File: src/rtl/com_bus_arb_pkg.sv
// Shared constants, FSM state type and index helpers for the common-bus arbiter.
package com_bus_arb_pkg;

    localparam int CORES   = 4;
    localparam int NUM_REQ = 2 * CORES;
    localparam int IDX_W   = $clog2(NUM_REQ);

    typedef enum logic [1:0] {
        IDLE,
        OWN,
        OWN_SNP,
        OWN_MEM
    } arb_state_t;

    function automatic logic [IDX_W-1:0] onehot_to_idx(input logic [NUM_REQ-1:0] oh);
        logic [IDX_W-1:0] idx;
        idx = '0;
        for (int i = 0; i < NUM_REQ; i++) begin
            if (oh[i]) idx = idx | IDX_W'(i);
        end
        return idx;
    endfunction

    // Round-robin pointer advance, wrapping at the last requester.
    function automatic logic [IDX_W-1:0] next_idx(input logic [IDX_W-1:0] i);
        return (int'(i) == NUM_REQ - 1) ? '0 : i + 1'b1;
    endfunction

endpackage

File: src/rtl/rr_picker.sv
// Combinational round-robin selector: first set request at or after ptr, wrapping.
module rr_picker #(
    parameter int NUM_REQ = 8,
    localparam int IDX_W  = $clog2(NUM_REQ)
) (
    input  logic [NUM_REQ-1:0] req,
    input  logic [IDX_W-1:0]   ptr,
    output logic               valid,
    output logic [IDX_W-1:0]   winner,
    output logic [NUM_REQ-1:0] onehot
);

    always_comb begin
        int               k;
        logic [IDX_W-1:0] cand;
        valid  = 1'b0;
        winner = '0;
        onehot = '0;
        for (int i = 0; i < NUM_REQ; i++) begin
            k = int'(ptr) + i;
            if (k >= NUM_REQ) k = k - NUM_REQ;
            cand = IDX_W'(k);
            if (!valid && req[cand]) begin
                valid  = 1'b1;
                winner = cand;
            end
        end
        onehot[winner] = valid;
    end

endmodule

File: src/rtl/com_bus_arbiter.sv
// Two-level common-bus arbiter: round-robin primary owner among 8 caches,
// plus one nested snoop-or-memory grant at a time while the bus is owned.
module com_bus_arbiter
    import com_bus_arb_pkg::*;
(
    input  logic               clk,
    input  logic               rst,
    input  logic [NUM_REQ-1:0] Com_Bus_Req_proc,
    input  logic [NUM_REQ-1:0] Com_Bus_Req_snoop,
    input  logic               Mem_snoop_req,
    output logic [NUM_REQ-1:0] Com_Bus_Gnt_proc,
    output logic [NUM_REQ-1:0] Com_Bus_Gnt_snoop,
    output logic               Mem_snoop_gnt,
    output logic [IDX_W-1:0]   Bus_owner,
    output logic               Bus_busy,
    output logic               Protocol_err
);

    arb_state_t         state_reg, state_next;
    logic [NUM_REQ-1:0] gnt_proc_reg, gnt_proc_next;
    logic [NUM_REQ-1:0] gnt_snoop_reg, gnt_snoop_next;
    logic               mem_gnt_reg, mem_gnt_next;
    logic [IDX_W-1:0]   owner_reg, owner_next;
    logic               busy_reg, busy_next;
    logic               err_reg, err_next;
    logic [IDX_W-1:0]   proc_ptr_reg, proc_ptr_next;
    logic [IDX_W-1:0]   snp_ptr_reg, snp_ptr_next;

    logic [NUM_REQ-1:0] snoop_elig;
    logic               proc_valid, snp_valid;
    logic [IDX_W-1:0]   proc_winner, snp_winner, snp_holder;
    logic [NUM_REQ-1:0] proc_onehot, snp_onehot;

    // The owner can never be its own snooper; its snoop request is masked out.
    generate
        for (genvar gi = 0; gi < NUM_REQ; gi++) begin : g_snoop_mask
            assign snoop_elig[gi] = Com_Bus_Req_snoop[gi] && (owner_reg != IDX_W'(gi));
        end
    endgenerate

    rr_picker #(.NUM_REQ(NUM_REQ)) u_proc_pick (
        .req    (Com_Bus_Req_proc),
        .ptr    (proc_ptr_reg),
        .valid  (proc_valid),
        .winner (proc_winner),
        .onehot (proc_onehot)
    );

    rr_picker #(.NUM_REQ(NUM_REQ)) u_snp_pick (
        .req    (snoop_elig),
        .ptr    (snp_ptr_reg),
        .valid  (snp_valid),
        .winner (snp_winner),
        .onehot (snp_onehot)
    );

    assign snp_holder = onehot_to_idx(gnt_snoop_reg);

    always_ff @(posedge clk) begin
        if (rst) begin
            state_reg     <= IDLE;
            gnt_proc_reg  <= '0;
            gnt_snoop_reg <= '0;
            mem_gnt_reg   <= 1'b0;
            owner_reg     <= '0;
            busy_reg      <= 1'b0;
            err_reg       <= 1'b0;
            proc_ptr_reg  <= '0;
            snp_ptr_reg   <= '0;
        end else begin
            state_reg     <= state_next;
            gnt_proc_reg  <= gnt_proc_next;
            gnt_snoop_reg <= gnt_snoop_next;
            mem_gnt_reg   <= mem_gnt_next;
            owner_reg     <= owner_next;
            busy_reg      <= busy_next;
            err_reg       <= err_next;
            proc_ptr_reg  <= proc_ptr_next;
            snp_ptr_reg   <= snp_ptr_next;
        end
    end

    // Nested grants take precedence over release; release is only seen from OWN.
    always_comb begin
        state_next = state_reg;
        unique case (state_reg)
            IDLE:    if (proc_valid) state_next = OWN;
            OWN: begin
                if (snp_valid)                         state_next = OWN_SNP;
                else if (Mem_snoop_req)                state_next = OWN_MEM;
                else if (!Com_Bus_Req_proc[owner_reg]) state_next = IDLE;
            end
            OWN_SNP: if (!Com_Bus_Req_snoop[snp_holder]) state_next = OWN;
            OWN_MEM: if (!Mem_snoop_req)                 state_next = OWN;
            default: state_next = IDLE;
        endcase
    end

    always_comb begin
        gnt_proc_next  = gnt_proc_reg;
        gnt_snoop_next = gnt_snoop_reg;
        mem_gnt_next   = mem_gnt_reg;
        owner_next     = owner_reg;
        busy_next      = busy_reg;
        proc_ptr_next  = proc_ptr_reg;
        snp_ptr_next   = snp_ptr_reg;
        err_next       = err_reg
                       | ((state_reg == IDLE) && ((|Com_Bus_Req_snoop) || Mem_snoop_req))
                       | (busy_reg && Com_Bus_Req_snoop[owner_reg]);
        unique case (state_reg)
            IDLE: begin
                if (proc_valid) begin
                    gnt_proc_next = proc_onehot;
                    owner_next    = proc_winner;
                    busy_next     = 1'b1;
                    proc_ptr_next = next_idx(proc_winner);
                end
            end
            OWN: begin
                if (snp_valid) begin
                    gnt_snoop_next = snp_onehot;
                    snp_ptr_next   = next_idx(snp_winner);
                end else if (Mem_snoop_req) begin
                    mem_gnt_next = 1'b1;
                end else if (!Com_Bus_Req_proc[owner_reg]) begin
                    gnt_proc_next = '0;
                    busy_next     = 1'b0;
                end
            end
            OWN_SNP: if (!Com_Bus_Req_snoop[snp_holder]) gnt_snoop_next = '0;
            OWN_MEM: if (!Mem_snoop_req)                 mem_gnt_next   = 1'b0;
            default: ;
        endcase
    end

    always_ff @(posedge clk) begin
        if (!rst) begin
            assert ($onehot0(gnt_proc_reg));
            assert ($onehot0(gnt_snoop_reg));
            assert (!(mem_gnt_reg && (|gnt_snoop_reg)));
        end
    end

    assign Com_Bus_Gnt_proc  = gnt_proc_reg;
    assign Com_Bus_Gnt_snoop = gnt_snoop_reg;
    assign Mem_snoop_gnt     = mem_gnt_reg;
    assign Bus_owner         = owner_reg;
    assign Bus_busy          = busy_reg;
    assign Protocol_err      = err_reg;

endmodule

File: config.mk
export PLATFORM = asap7
export DESIGN_NAME = com_bus_arbiter
export DESIGN_NICKNAME = d
export VERILOG_FILES = /design/src/rtl/com_bus_arb_pkg.sv /design/src/rtl/rr_picker.sv /design/src/rtl/com_bus_arbiter.sv
export SDC_FILE = /design/constraint.sdc
export NUM_CORES = 1
export LEC_CHECK = 0
export ABC_AREA = 1
export BUFFER_PORTS_ARGS = -buffer_cell BUFx2_ASAP7_75t_R
export CORE_UTILIZATION = 30
export CORNER = TC
export CTS_CLUSTER_DIAMETER = 8
export CTS_CLUSTER_SIZE = 30
export DETAILED_ROUTE_END_ITERATION = 8
export SYNTH_ARGS = -nofsm -noshare
export SYNTH_HDL_FRONTEND = slang
export SYNTH_SLANG_ARGS = --single-unit
File: constraint.sdc
# times in ps, capacitances in fF
create_clock -name clk -period 840 [get_ports clk]
set_input_delay 168 -clock clk [delete_from_list [all_inputs] [get_ports clk]]
set_output_delay 168 -clock clk [all_outputs]
set_load 2 [all_outputs]
Word-level counts from Yosys, hierarchy flattened
Index checks and enable logic that the tools add are counted.

Register bits after elaboration: 30. Bits in latches: 0. Memory bits (writable): 0. Bits in read-only memories: 0. Bits of input ports: 19. Output and inout bits: 22. Word-level logic and storage cells: 280. Memories: 0.

Add/sub/neg operators: 32. Multiply operators: 0. Div/mod/pow operators: 0. Magnitude comparators: 38. Equality and inequality tests: 21. Shift operators: 0. Multiplexer cells: 123. Bitwise logic cells: 4. Reductions and logical operators: 53.

Operators with widths (count): two-way mux 3 bit (38); < comparator 3 x 4 -> 1 bit (second input constant) (20); binary-select mux 1 bit (select 3 bit) (19); >= comparator 4 bit (second input constant) (14); two-way mux 8 bit (6); subtractor 3 x 1 -> 3 bit (second input constant) (16); two-way mux 1 bit (45); adder 3 x 3 -> 4 bit (second input constant) (8); case mux 8 bit (2 select lines) (2); logical AND 1 bit (26); adder 3 x 2 -> 4 bit (second input constant) (4); bitwise AND 8 bit (2); two-way mux 2 bit (8); inequality test 2 bit (second input constant) (8); zero test 1 bit (14); inequality test 3 bit (second input constant) (4); adder 3 x 1 -> 4 bit (second input constant) (2); >= comparator 3 x 4 -> 1 bit (second input constant) (2); case mux 2 bit (4 select lines) (1); AND reduction 4 bit (2); OR reduction 8 bit (1); adder 3 x 1 -> 3 bit (second input constant) (2); demux 1 bit (select 3 bit) (2); equality test 3 x 1 -> 1 bit (second input constant) (2); other kinds (15) (23).

Longest topological paths before layout
Gate-level depths: netlist (run 1).

Depth in word-level cells: 33. Mapped depth: 19. Gate-level depth less buffers: 18.

Modules after synthesis
Synthesis (run 1) repeated with hierarchy kept, for this count alone.

Cells, all modules: 618. Area total of the unflattened synthesis: 67.243 um2.

By module, submodules not included: com_bus_arbiter (times used 1, cells each 262, area each 29.466 um2, seq. area each 8.748 um2); rr_picker (u_proc_pick) (times used 1, cells each 178, area each 18.998 um2, seq. area each 0.000 um2); rr_picker (u_snp_pick) (times used 1, cells each 178, area each 18.779 um2, seq. area each 0.000 um2).

Worst setup path after synthesis (run 1)
Ideal clock, no wire load.

Kind: input port to flip-flop. Start: in Com_Bus_Req_proc[3]. End: reg gnt_proc_reg[2], in the netlist Com_Bus_Gnt_proc[2]. Setup time: 20.8 ps. Data arrival time: 479.4 ps. Required time: 819.2 ps. Slack: 339.9 ps. Stages on the path: 16. Path buffers: 0. Cells stage by stage: INVx1 -> OAI21x1 -> AND2x2 -> NOR2x1 -> INVx1 -> NAND2x1 -> NAND2x1 -> INVx1 -> NAND2x2 -> NOR3x2 -> NAND3x1 -> AOI21x1 -> AOI21x1 -> NAND2x1 -> OR3x1 -> AOI21x1.

Cells in the longest elaborated chain, start to end: 31. Elaborated cells on any way between the ends: 59. Classes of those cells: order compare: 2; eq/ne: 2; mux: 38; bitwise: 1; reduce/logical: 16.

RTL lines: start: declaration (RTL line com_bus_arbiter.sv:8) `input logic [NUM_REQ-1:0] Com_Bus_Req_proc,`; binary-select mux 1 bit (select 3 bit) (RTL line rr_picker.sv:23) `if (!valid && req[cand]) begin`; two-way mux 1 bit (implied by the code) (RTL line rr_picker.sv:23); two-way mux 1 bit (RTL line rr_picker.sv:23); zero test 1 bit (RTL line rr_picker.sv:23); logical AND 1 bit (RTL line rr_picker.sv:23); two-way mux 1 bit (RTL line rr_picker.sv:23); zero test 1 bit (RTL line rr_picker.sv:23); logical AND 1 bit (RTL line rr_picker.sv:23); (+15 left out); two-way mux 3 bit (RTL line rr_picker.sv:23); < comparator 3 x 4 -> 1 bit (implied by the code) or >= comparator 3 x 1 -> 1 bit (tied branches) (RTL line rr_picker.sv:28) `onehot[winner] = valid;`; logical AND 1 bit (implied by the code) (RTL line rr_picker.sv:28); two-way mux 1 bit (implied by the code) (RTL line rr_picker.sv:28); demux 1 bit (select 3 bit) (RTL line rr_picker.sv:28); bitwise AND 8 bit (no source line); two-way mux 8 bit (RTL line com_bus_arbiter.sv:112) `if (proc_valid) begin`; case mux 8 bit (2 select lines) (RTL line com_bus_arbiter.sv:110) `unique case (state_reg)`; end signal: assignment (RTL line com_bus_arbiter.sv:72) `gnt_proc_reg <= gnt_proc_next;`; end: declaration (RTL line com_bus_arbiter.sv:20) `logic [NUM_REQ-1:0] gnt_proc_reg, gnt_proc_next;`.

Several ways; a longest one is shown, not always the timed one. The select of a mux whose other input is x is not followed. A chain may end at the register's enable or synchronous reset.

Worst setup path in the final report (run 1)
Start: reg proc_ptr_reg[0]. End: reg gnt_proc_reg[2], in the netlist Com_Bus_Gnt_proc[2].

Cells in the longest elaborated chain, start to end: 33. Elaborated cells on any way between the ends: 87. Classes of those cells: add/sub: 15; order compare: 10; eq/ne: 1; mux: 44; bitwise: 1; reduce/logical: 16.

RTL lines: start: declaration (RTL line com_bus_arbiter.sv:26) `logic [IDX_W-1:0] proc_ptr_reg, proc_ptr_next;`; start signal: assignment (RTL line com_bus_arbiter.sv:78) `proc_ptr_reg <= proc_ptr_next;`; parallel branches: the longest is 33 deep, another holds adder 3 x 1 -> 4 bit.

Several ways; the timed one is not identified. The select of a mux whose other input is x is not followed.

==> results list, run 1 <==
- Outcome: completed
- The die is 15.8 um wide.
* Type of the worst setup path: flop to flop
- Pre-Repair DR Iteration Count: 3
* Async set or reset register ratio after synthesis: 0
- Hold Slack: between 60 and 70 ps
* Num ports: 41
* Layout Nets: 570
- The share of synthesized area in the top cell type comes to 0.154.
- In this run the tightest slew margin relative to its limit is 0.256.
- Wire length of the first global-routing pass: approximately 1800 um
- For this block, the routed nets add up to 1120 um of wire.
- Starting density of the core: 0.307
- The critical path goes through XOR2x2, INVx4, NAND2x2, AOI21x1, NOR2x2, INVx3, NOR2x2, NAND2x2, NOR3x2, NAND3x1, AOI21x1, AOI21x1, NAND2x1, OR3x1, AOI21x1.
- Commonest cells after routing, fill and taps aside: INVx1_ASAP7_75t_R (88), AOI21x1_ASAP7_75t_R (63), NAND2x1_ASAP7_75t_R (53)
- Startpoint of the worst setup timing path: proc_ptr_reg[0]
* Clock tree from TritonCTS: built
- Data on the critical path arrives at its endpoint at 602 ps.
- Top_reg_cell synth: DFFHQNx1_ASAP7_75t_R
* Total global-route track usage: 0.0561
- Die outline height: 15.8 um
- The H-tree was split into 2 levels.
- Setup violations remaining at the end of the flow were counted as 0.
- Achievable frequency: 1780 MHz
- Averaged over all synthesized cells, the footprint is approximately 0.11 um2.
- For this block, the via count after detailed routing is 4,155.
- Buffers added on ports: 40
- Buffers inserted to repair hold after CTS numbered 0.
* Clock edge transition at the registers on the reported setup and hold paths: 20 ps
- Pin count of the biggest net entering global routing: 23
* Master of the slowest instance on the critical path: DFFHQNx1_ASAP7_75t_R
- The routed design uses between 400 and 500 um of M3 wire.
- Worst Reg-to-Reg Cells: 15
* Antenna violation net count after detailed routing: 0
- Buffer type at the clock tree root: BUFx4_ASAP7_75t_R
- Quantity of gates resized following cts: 0
* Maximum single-stage delay on the critical path: approximately 140 ps
* Final hold violation count: 0
- Post-route minimum period: 561 ps
- Slew at the pin with the worst max-slew slack: 238 ps
- Sorting the synthesized cells by area gives the leading types as DFFHQNx1_ASAP7_75t_R (15%), AOI21x1_ASAP7_75t_R (13%), OAI21x1_ASAP7_75t_R (8.6%).
- Leaving out fill and tap cells, the most frequent cell in the layout is INVx1_ASAP7_75t_R.
- Routability-driven placement finished with a final weighted congestion of between 0.5 and 0.6.
- The via count of the first global-routing pass came to 3,840.
- The startpoint identified for the worst register-to-register timing path is proc_ptr_reg[0].
* Per-cell routed wire length: approximately 1.7 um
- Max-cap viol count: 0
* Postcts setup bufs: 0
- Of the synthesized area, sequential elements account for 0.154.
- TNS Setup: 0 ps
- Instance count along the most critical hold path: 3
* Peak fanout along the critical path: 22
* Library cell with the largest summed area after synthesis: DFFHQNx1_ASAP7_75t_R
* Top layer reached by signal wires: M5
- Startpoint types: flop
* CP dominant cell by count: AOI21x1_ASAP7_75t_R
- Later-pin clock latency in the skew report: 54 ps
- Number of synthesized register bits: 30
- Kind of end point of the critical path: flop
* Drt drc: 0
* Placeable core region: 185 um2
- Clock skew on the completed layout was measured at around 3.4 ps.
- Violation count after the first detailed-route iteration: 29
* Class of the most critical hold timing path: flop to flop
* Number of antenna diodes: 0
- The wire-length estimate of the detail-placed layout is 975 um.
- Hold Startpoint: Mem_snoop_gnt
* Standard-cell row count: 50
* Sinks on Clock Net: 30
- In the finished design, the share of the clock period the worst path needs comes to 0.668.
- Of the cells placed in the final design, the portion with a size suffix greater than 1 is 0.257.
* Yosys warnings: 1
- Relative to the synthesized area, the layout overhead comes to 7.96%.
* Clock buffer count from CTS: 5
- GR Overflow Total: 0
- Unrepaired setup endpoints after global routing: no
- Pins Over Slew Limit: 0
* Required arrival time at the worst endpoint: around 880 ps
* CTS max path bufs: 2
* Vias per cell: 6.37
- Number of unique standard cell types used by synthesis: 41
* Area of the die: approximately 250 um2
- Fill cell instance count of the final layout: 914
* M4 wire length: 82 um
* Instance count of the mapped netlist: 519
- Routed length on M2: 530 um
- Cell Area, Synth: 56.8 um2
- Post-Synthesis Net Count: between 500 and 600
metal layers:
layer / up-vias / track usage
M7: - / 0
M6: 0 / 0
M5: 0 / 0.00979
M4: 17 / 0.0123
M3: 172 / 0.0997
M2: 2223 / 0.151
M1: 1743 / -
cells in the mapped netlist, types with 2 or more instances:
master,number
NOR3x2_ASAP7_75t_R,2
NOR2x1_ASAP7_75t_R,48
INVx2_ASAP7_75t_R,6
NAND3x2_ASAP7_75t_R,3
NOR2x2_ASAP7_75t_R,12
INVx4_ASAP7_75t_R,3
BUFx6f_ASAP7_75t_R,6
DFFHQNx1_ASAP7_75t_R,30
AND3x1_ASAP7_75t_R,8
AO21x1_ASAP7_75t_R,38
NAND3x1_ASAP7_75t_R,18
AO221x1_ASAP7_75t_R,3
OA21x2_ASAP7_75t_R,21
NAND2x1_ASAP7_75t_R,53
NAND2x2_ASAP7_75t_R,5
AND2x2_ASAP7_75t_R,22
XOR2x2_ASAP7_75t_R,8
OAI21x1_ASAP7_75t_R,42
NOR3x1_ASAP7_75t_R,5
OR3x1_ASAP7_75t_R,4
BUFx2_ASAP7_75t_R,3
BUFx4f_ASAP7_75t_R,2
AOI21x1_ASAP7_75t_R,63
AO21x2_ASAP7_75t_R,2
XNOR2x2_ASAP7_75t_R,2
INVx1_ASAP7_75t_R,88
INVx3_ASAP7_75t_R,3
BUFx12f_ASAP7_75t_R,2
AO22x1_ASAP7_75t_R,4
AND4x1_ASAP7_75t_R,2
critical path: cells and delay by family, from the launching register on:
family	cells	cell delay [ps]
simple gates	8	188
compound gates	4	96
buf+inv	2	35
xor+xnor	1	82
flops	1	137
metrics by stage:
step,std cells,utilization,worst slack [ps],cell area (um2)
after floorplan,519,-,340,56.8
after global placement,644,0.327,283,60.6
after detailed placement,644,0.327,275,60.6
after CTS,652,0.331,278,61.3
after global routing,652,0.331,253,61.3
final,652,0.331,279,61.3
worst paths after layout:
path                          to  slack [ps]
max          Com_Bus_Gnt_proc[2]         279
min                Mem_snoop_gnt          65
max reg2reg  Com_Bus_Gnt_proc[2]         279
min reg2reg        Mem_snoop_gnt          65
layout make-up:
class                           instances  area, um2  area share
Clock buffer                            7      0.656      0.0107
Clock inverter                          1     0.0729     0.00119
Inverter                              100       4.68      0.0764
Multi-Input combinational cell        374       41.3       0.674
Sequential cell                        30       8.75       0.143
Tap cell                              100       2.92      0.0476
Timing Repair Buffer                   40       2.92      0.0476
logic make-up after synthesis:
kind of cell,after synthesis,synth area share
simple gates,187,0.356
compound gates,177,0.343
buf+inv,115,0.118
flops,30,0.154
xor+xnor,10,0.0282
Power of run 1 is left out: the tool's default activity adds up to more than one toggle a clock period on the data nets, which glitch-free logic cannot reach.
==> run 2: changes to the inputs <==
clock period = 530 ps   (was 840 ps; I/O delays follow)
==> run 2 against run 1 <==
Effect of this change: first-iteration DRC count up 45%; global-route usage up 0.075 points; final cell count up 1.2%; sequential share of layout area down 0.21 points; die area unchanged; worst hold slack worse by 0.73 ps; register-to-register slack worse by 240 ps; critical path type unchanged; critical endpoint is now Com_Bus_Gnt_proc[3].
==> results list, run 2 (same netlist as run 1, synthesis figures left out) <==
* HPWL after detailed placement: 999 um
- From synthesis to final layout, the design area changed by 9.60%.
- After detailed routing, the number of remaining DRC violations is 0.
- Slew at the pin with the worst max-slew slack: 139 ps
- The region available for standard cell placement spans 185 um2.
- Pin count of the biggest net entering global routing: 18
* Outcome: completed
- Starting density of the core: 0.307
- Hold is met by around 64 ps.
* Clock buffer count from CTS: 5
* Routed length on M2: about 550 um
* Area of the die: approximately 250 um2
- Wire segments on M4 add up to 83 um in the final route.
* M3 wirelength from detailed routing: 486 um
- Pre-Repair DR Iteration Count: 3
- The clock period could shrink to 492 ps.
* Peak fanout along the critical path: 14
- Number of hold buffers added after cts: 0
- The library cells used most frequently in the layout, excluding fill and tap cells, are INVx1_ASAP7_75t_R (88), AOI21x1_ASAP7_75t_R (63), NAND2x1_ASAP7_75t_R (53).
- TNS Setup: 0 ps
- Total global-route track usage: 0.0568
- The worst register-to-register path begins at Bus_owner[0].
- Die outline height: 15.8 um
* CTS HTree Levels: 2
- Num ports: roughly 40
- Setup repair after global routing left no endpoint under its margin.
* Wire length of the first global-routing pass: 1860 um
* Standard-cell row count: 50
* Worst Reg-to-Reg Cells: 15
- Number of antenna diodes: 0
- Max-cap viol count: 0
- Worst Path Buf+Inv: 2
- Required arrival time at the worst endpoint: 570 ps
- Per-cell routed wire length: 1.72 um
- Fill cells in the final layout number 963.
* Worst R2R Setup Slack: 38 ps
* Routed via count: ~4,000
* Maximum single-stage delay on the critical path: 97 ps
- The library cell used most frequently in the layout, excluding fill and tap cells, is INVx1_ASAP7_75t_R.
- Postcts setup bufs: 0
- Finished layout cell area: 62.2 um2
* Final hold violation count: 0
- The net count of the finished layout is 578.
* Sinks on Clock Net: 30
- In this design, the critical path's most frequently occurring cell is AOI21x1_ASAP7_75t_R.
- Share of post-route cells with drive strength above 1: 0.268
- The worst setup path is captured at a flop.
* Buffer type at the clock tree root: BUFx4_ASAP7_75t_R
* Vias per cell: 6.25
- Hold Path End: Mem_snoop_gnt
- Setup violators final: 0
- Buffers added on ports: 40
- CTS max path bufs: 2
- The cell family contributing the most delay on the critical path is simple AND/OR/NAND/NOR gates.
- TritonCTS built the clock tree.
- Worst-case clock skew: 3.24 ps
- The worst register-to-register path ends at Com_Bus_Gnt_proc[3].
- Headroom to the max-slew limit came out at 0.567.
- Derived from the worst setup path, the maximum achievable clock frequency is 2030 MHz.
- After layout, the worst setup slack is 37.7 ps.
- The min-delay analysis places its worst path in the category flop to flop.
- STA puts the critical path data arrival time at 532 ps.
- Hold Startpoint: Mem_snoop_gnt
- Quantity of gates resized following cts: 0
- Final period utilization: 0.929
- The detail route stage leaves a number of antenna-violating nets equal to 0.
- Final routed wirelength across all metal layers: around 1100 um
- The total overflow left after global routing is 0.
- Routability congestion estimate from global placement: 0.582
* Startpoint types: flop
- In this run the cell area measured after placement is ~61 um2.
- The signal on the critical path passes through INVx3, NAND3x1, AOI21x1, OAI21x1, AOI21x1, NOR2x1, NOR2x2, AND4x2, NAND3x2, NOR2x1, AOI21x1, NOR2x2, INVx1, NAND2x1, AOI21x1.
- For this block, the initial DRC count from the detailed router was 42.
* Later-pin clock latency in the skew report: 54 ps
* Type of the worst setup path: flop to flop
* Instance count along the most critical hold path: 3
- Pins Over Slew Limit: 0
- The via count of the first global-routing pass is 3,876.
* Setup slack at placement: 41.7 ps
* Floorplan die width: 15.8 um
- Clock edge transition at the registers on the reported setup and hold paths: 20 ps
- For this design, the slowest cell found on the critical path is DFFHQNx1_ASAP7_75t_R.
-- run 2: cell count changes in the layout (fill, tap and decap cells not counted), sizes merged --
cell | previous run | this run
INV | 101 | 100
BUF | 47 | 56
-- run 2: final cells by class --
class / instances / area [um2] / area share
Timing Repair Buffer: 48 / 3.67 / 0.0590
Multi-Input combinational cell: 374 / 41.3 / 0.664
Clock buffer: 8 / 0.904 / 0.0145
Tap cell: 100 / 2.92 / 0.0469
Sequential cell: 30 / 8.75 / 0.141
Inverter: 100 / 4.68 / 0.0752
-- run 2: stage by stage --
step	util	std cells
finish	0.336	660
global route	0.336	660
CTS	0.336	660
detailed placement	0.331	652
global placement	0.331	652
floorplan	-	519
-- run 2: tightest hold or removal path, delay by kind of cell, from the launching register on --
kind | cells | cell delay [ps]
AOI/OAI and AO/OA | 2 | 17
buffers and inverters | 1 | 12
DFF | 1 | 49
-- run 2: routing by layer --
metal	GRT usage	part of all wire	up-vias
M6	0	0	0
M4	0.0153	0.073	14
M5	0.00962	0.015	0
M7	0	0	-
M1	-	-	1759
M2	0.153	0.48	2209
M3	0.0989	0.43	141
-- run 2: how the worst max path moves through the flow --
stage,cells after the start,start,endpoint,slack [ps]
floorplan,16,Com_Bus_Req_proc[3],Com_Bus_Gnt_proc[2],92
global placement,15,Bus_owner[0],Com_Bus_Gnt_proc[3],47
detailed placement,16,Com_Bus_Req_snoop[7],Com_Bus_Gnt_proc[3],42
CTS,15,Bus_owner[0],Com_Bus_Gnt_proc[3],39
global route,15,Bus_owner[0],Com_Bus_Gnt_proc[3],14
finish,15,Bus_owner[0],Com_Bus_Gnt_proc[3],38
Power of run 2 is left out for the same reason.
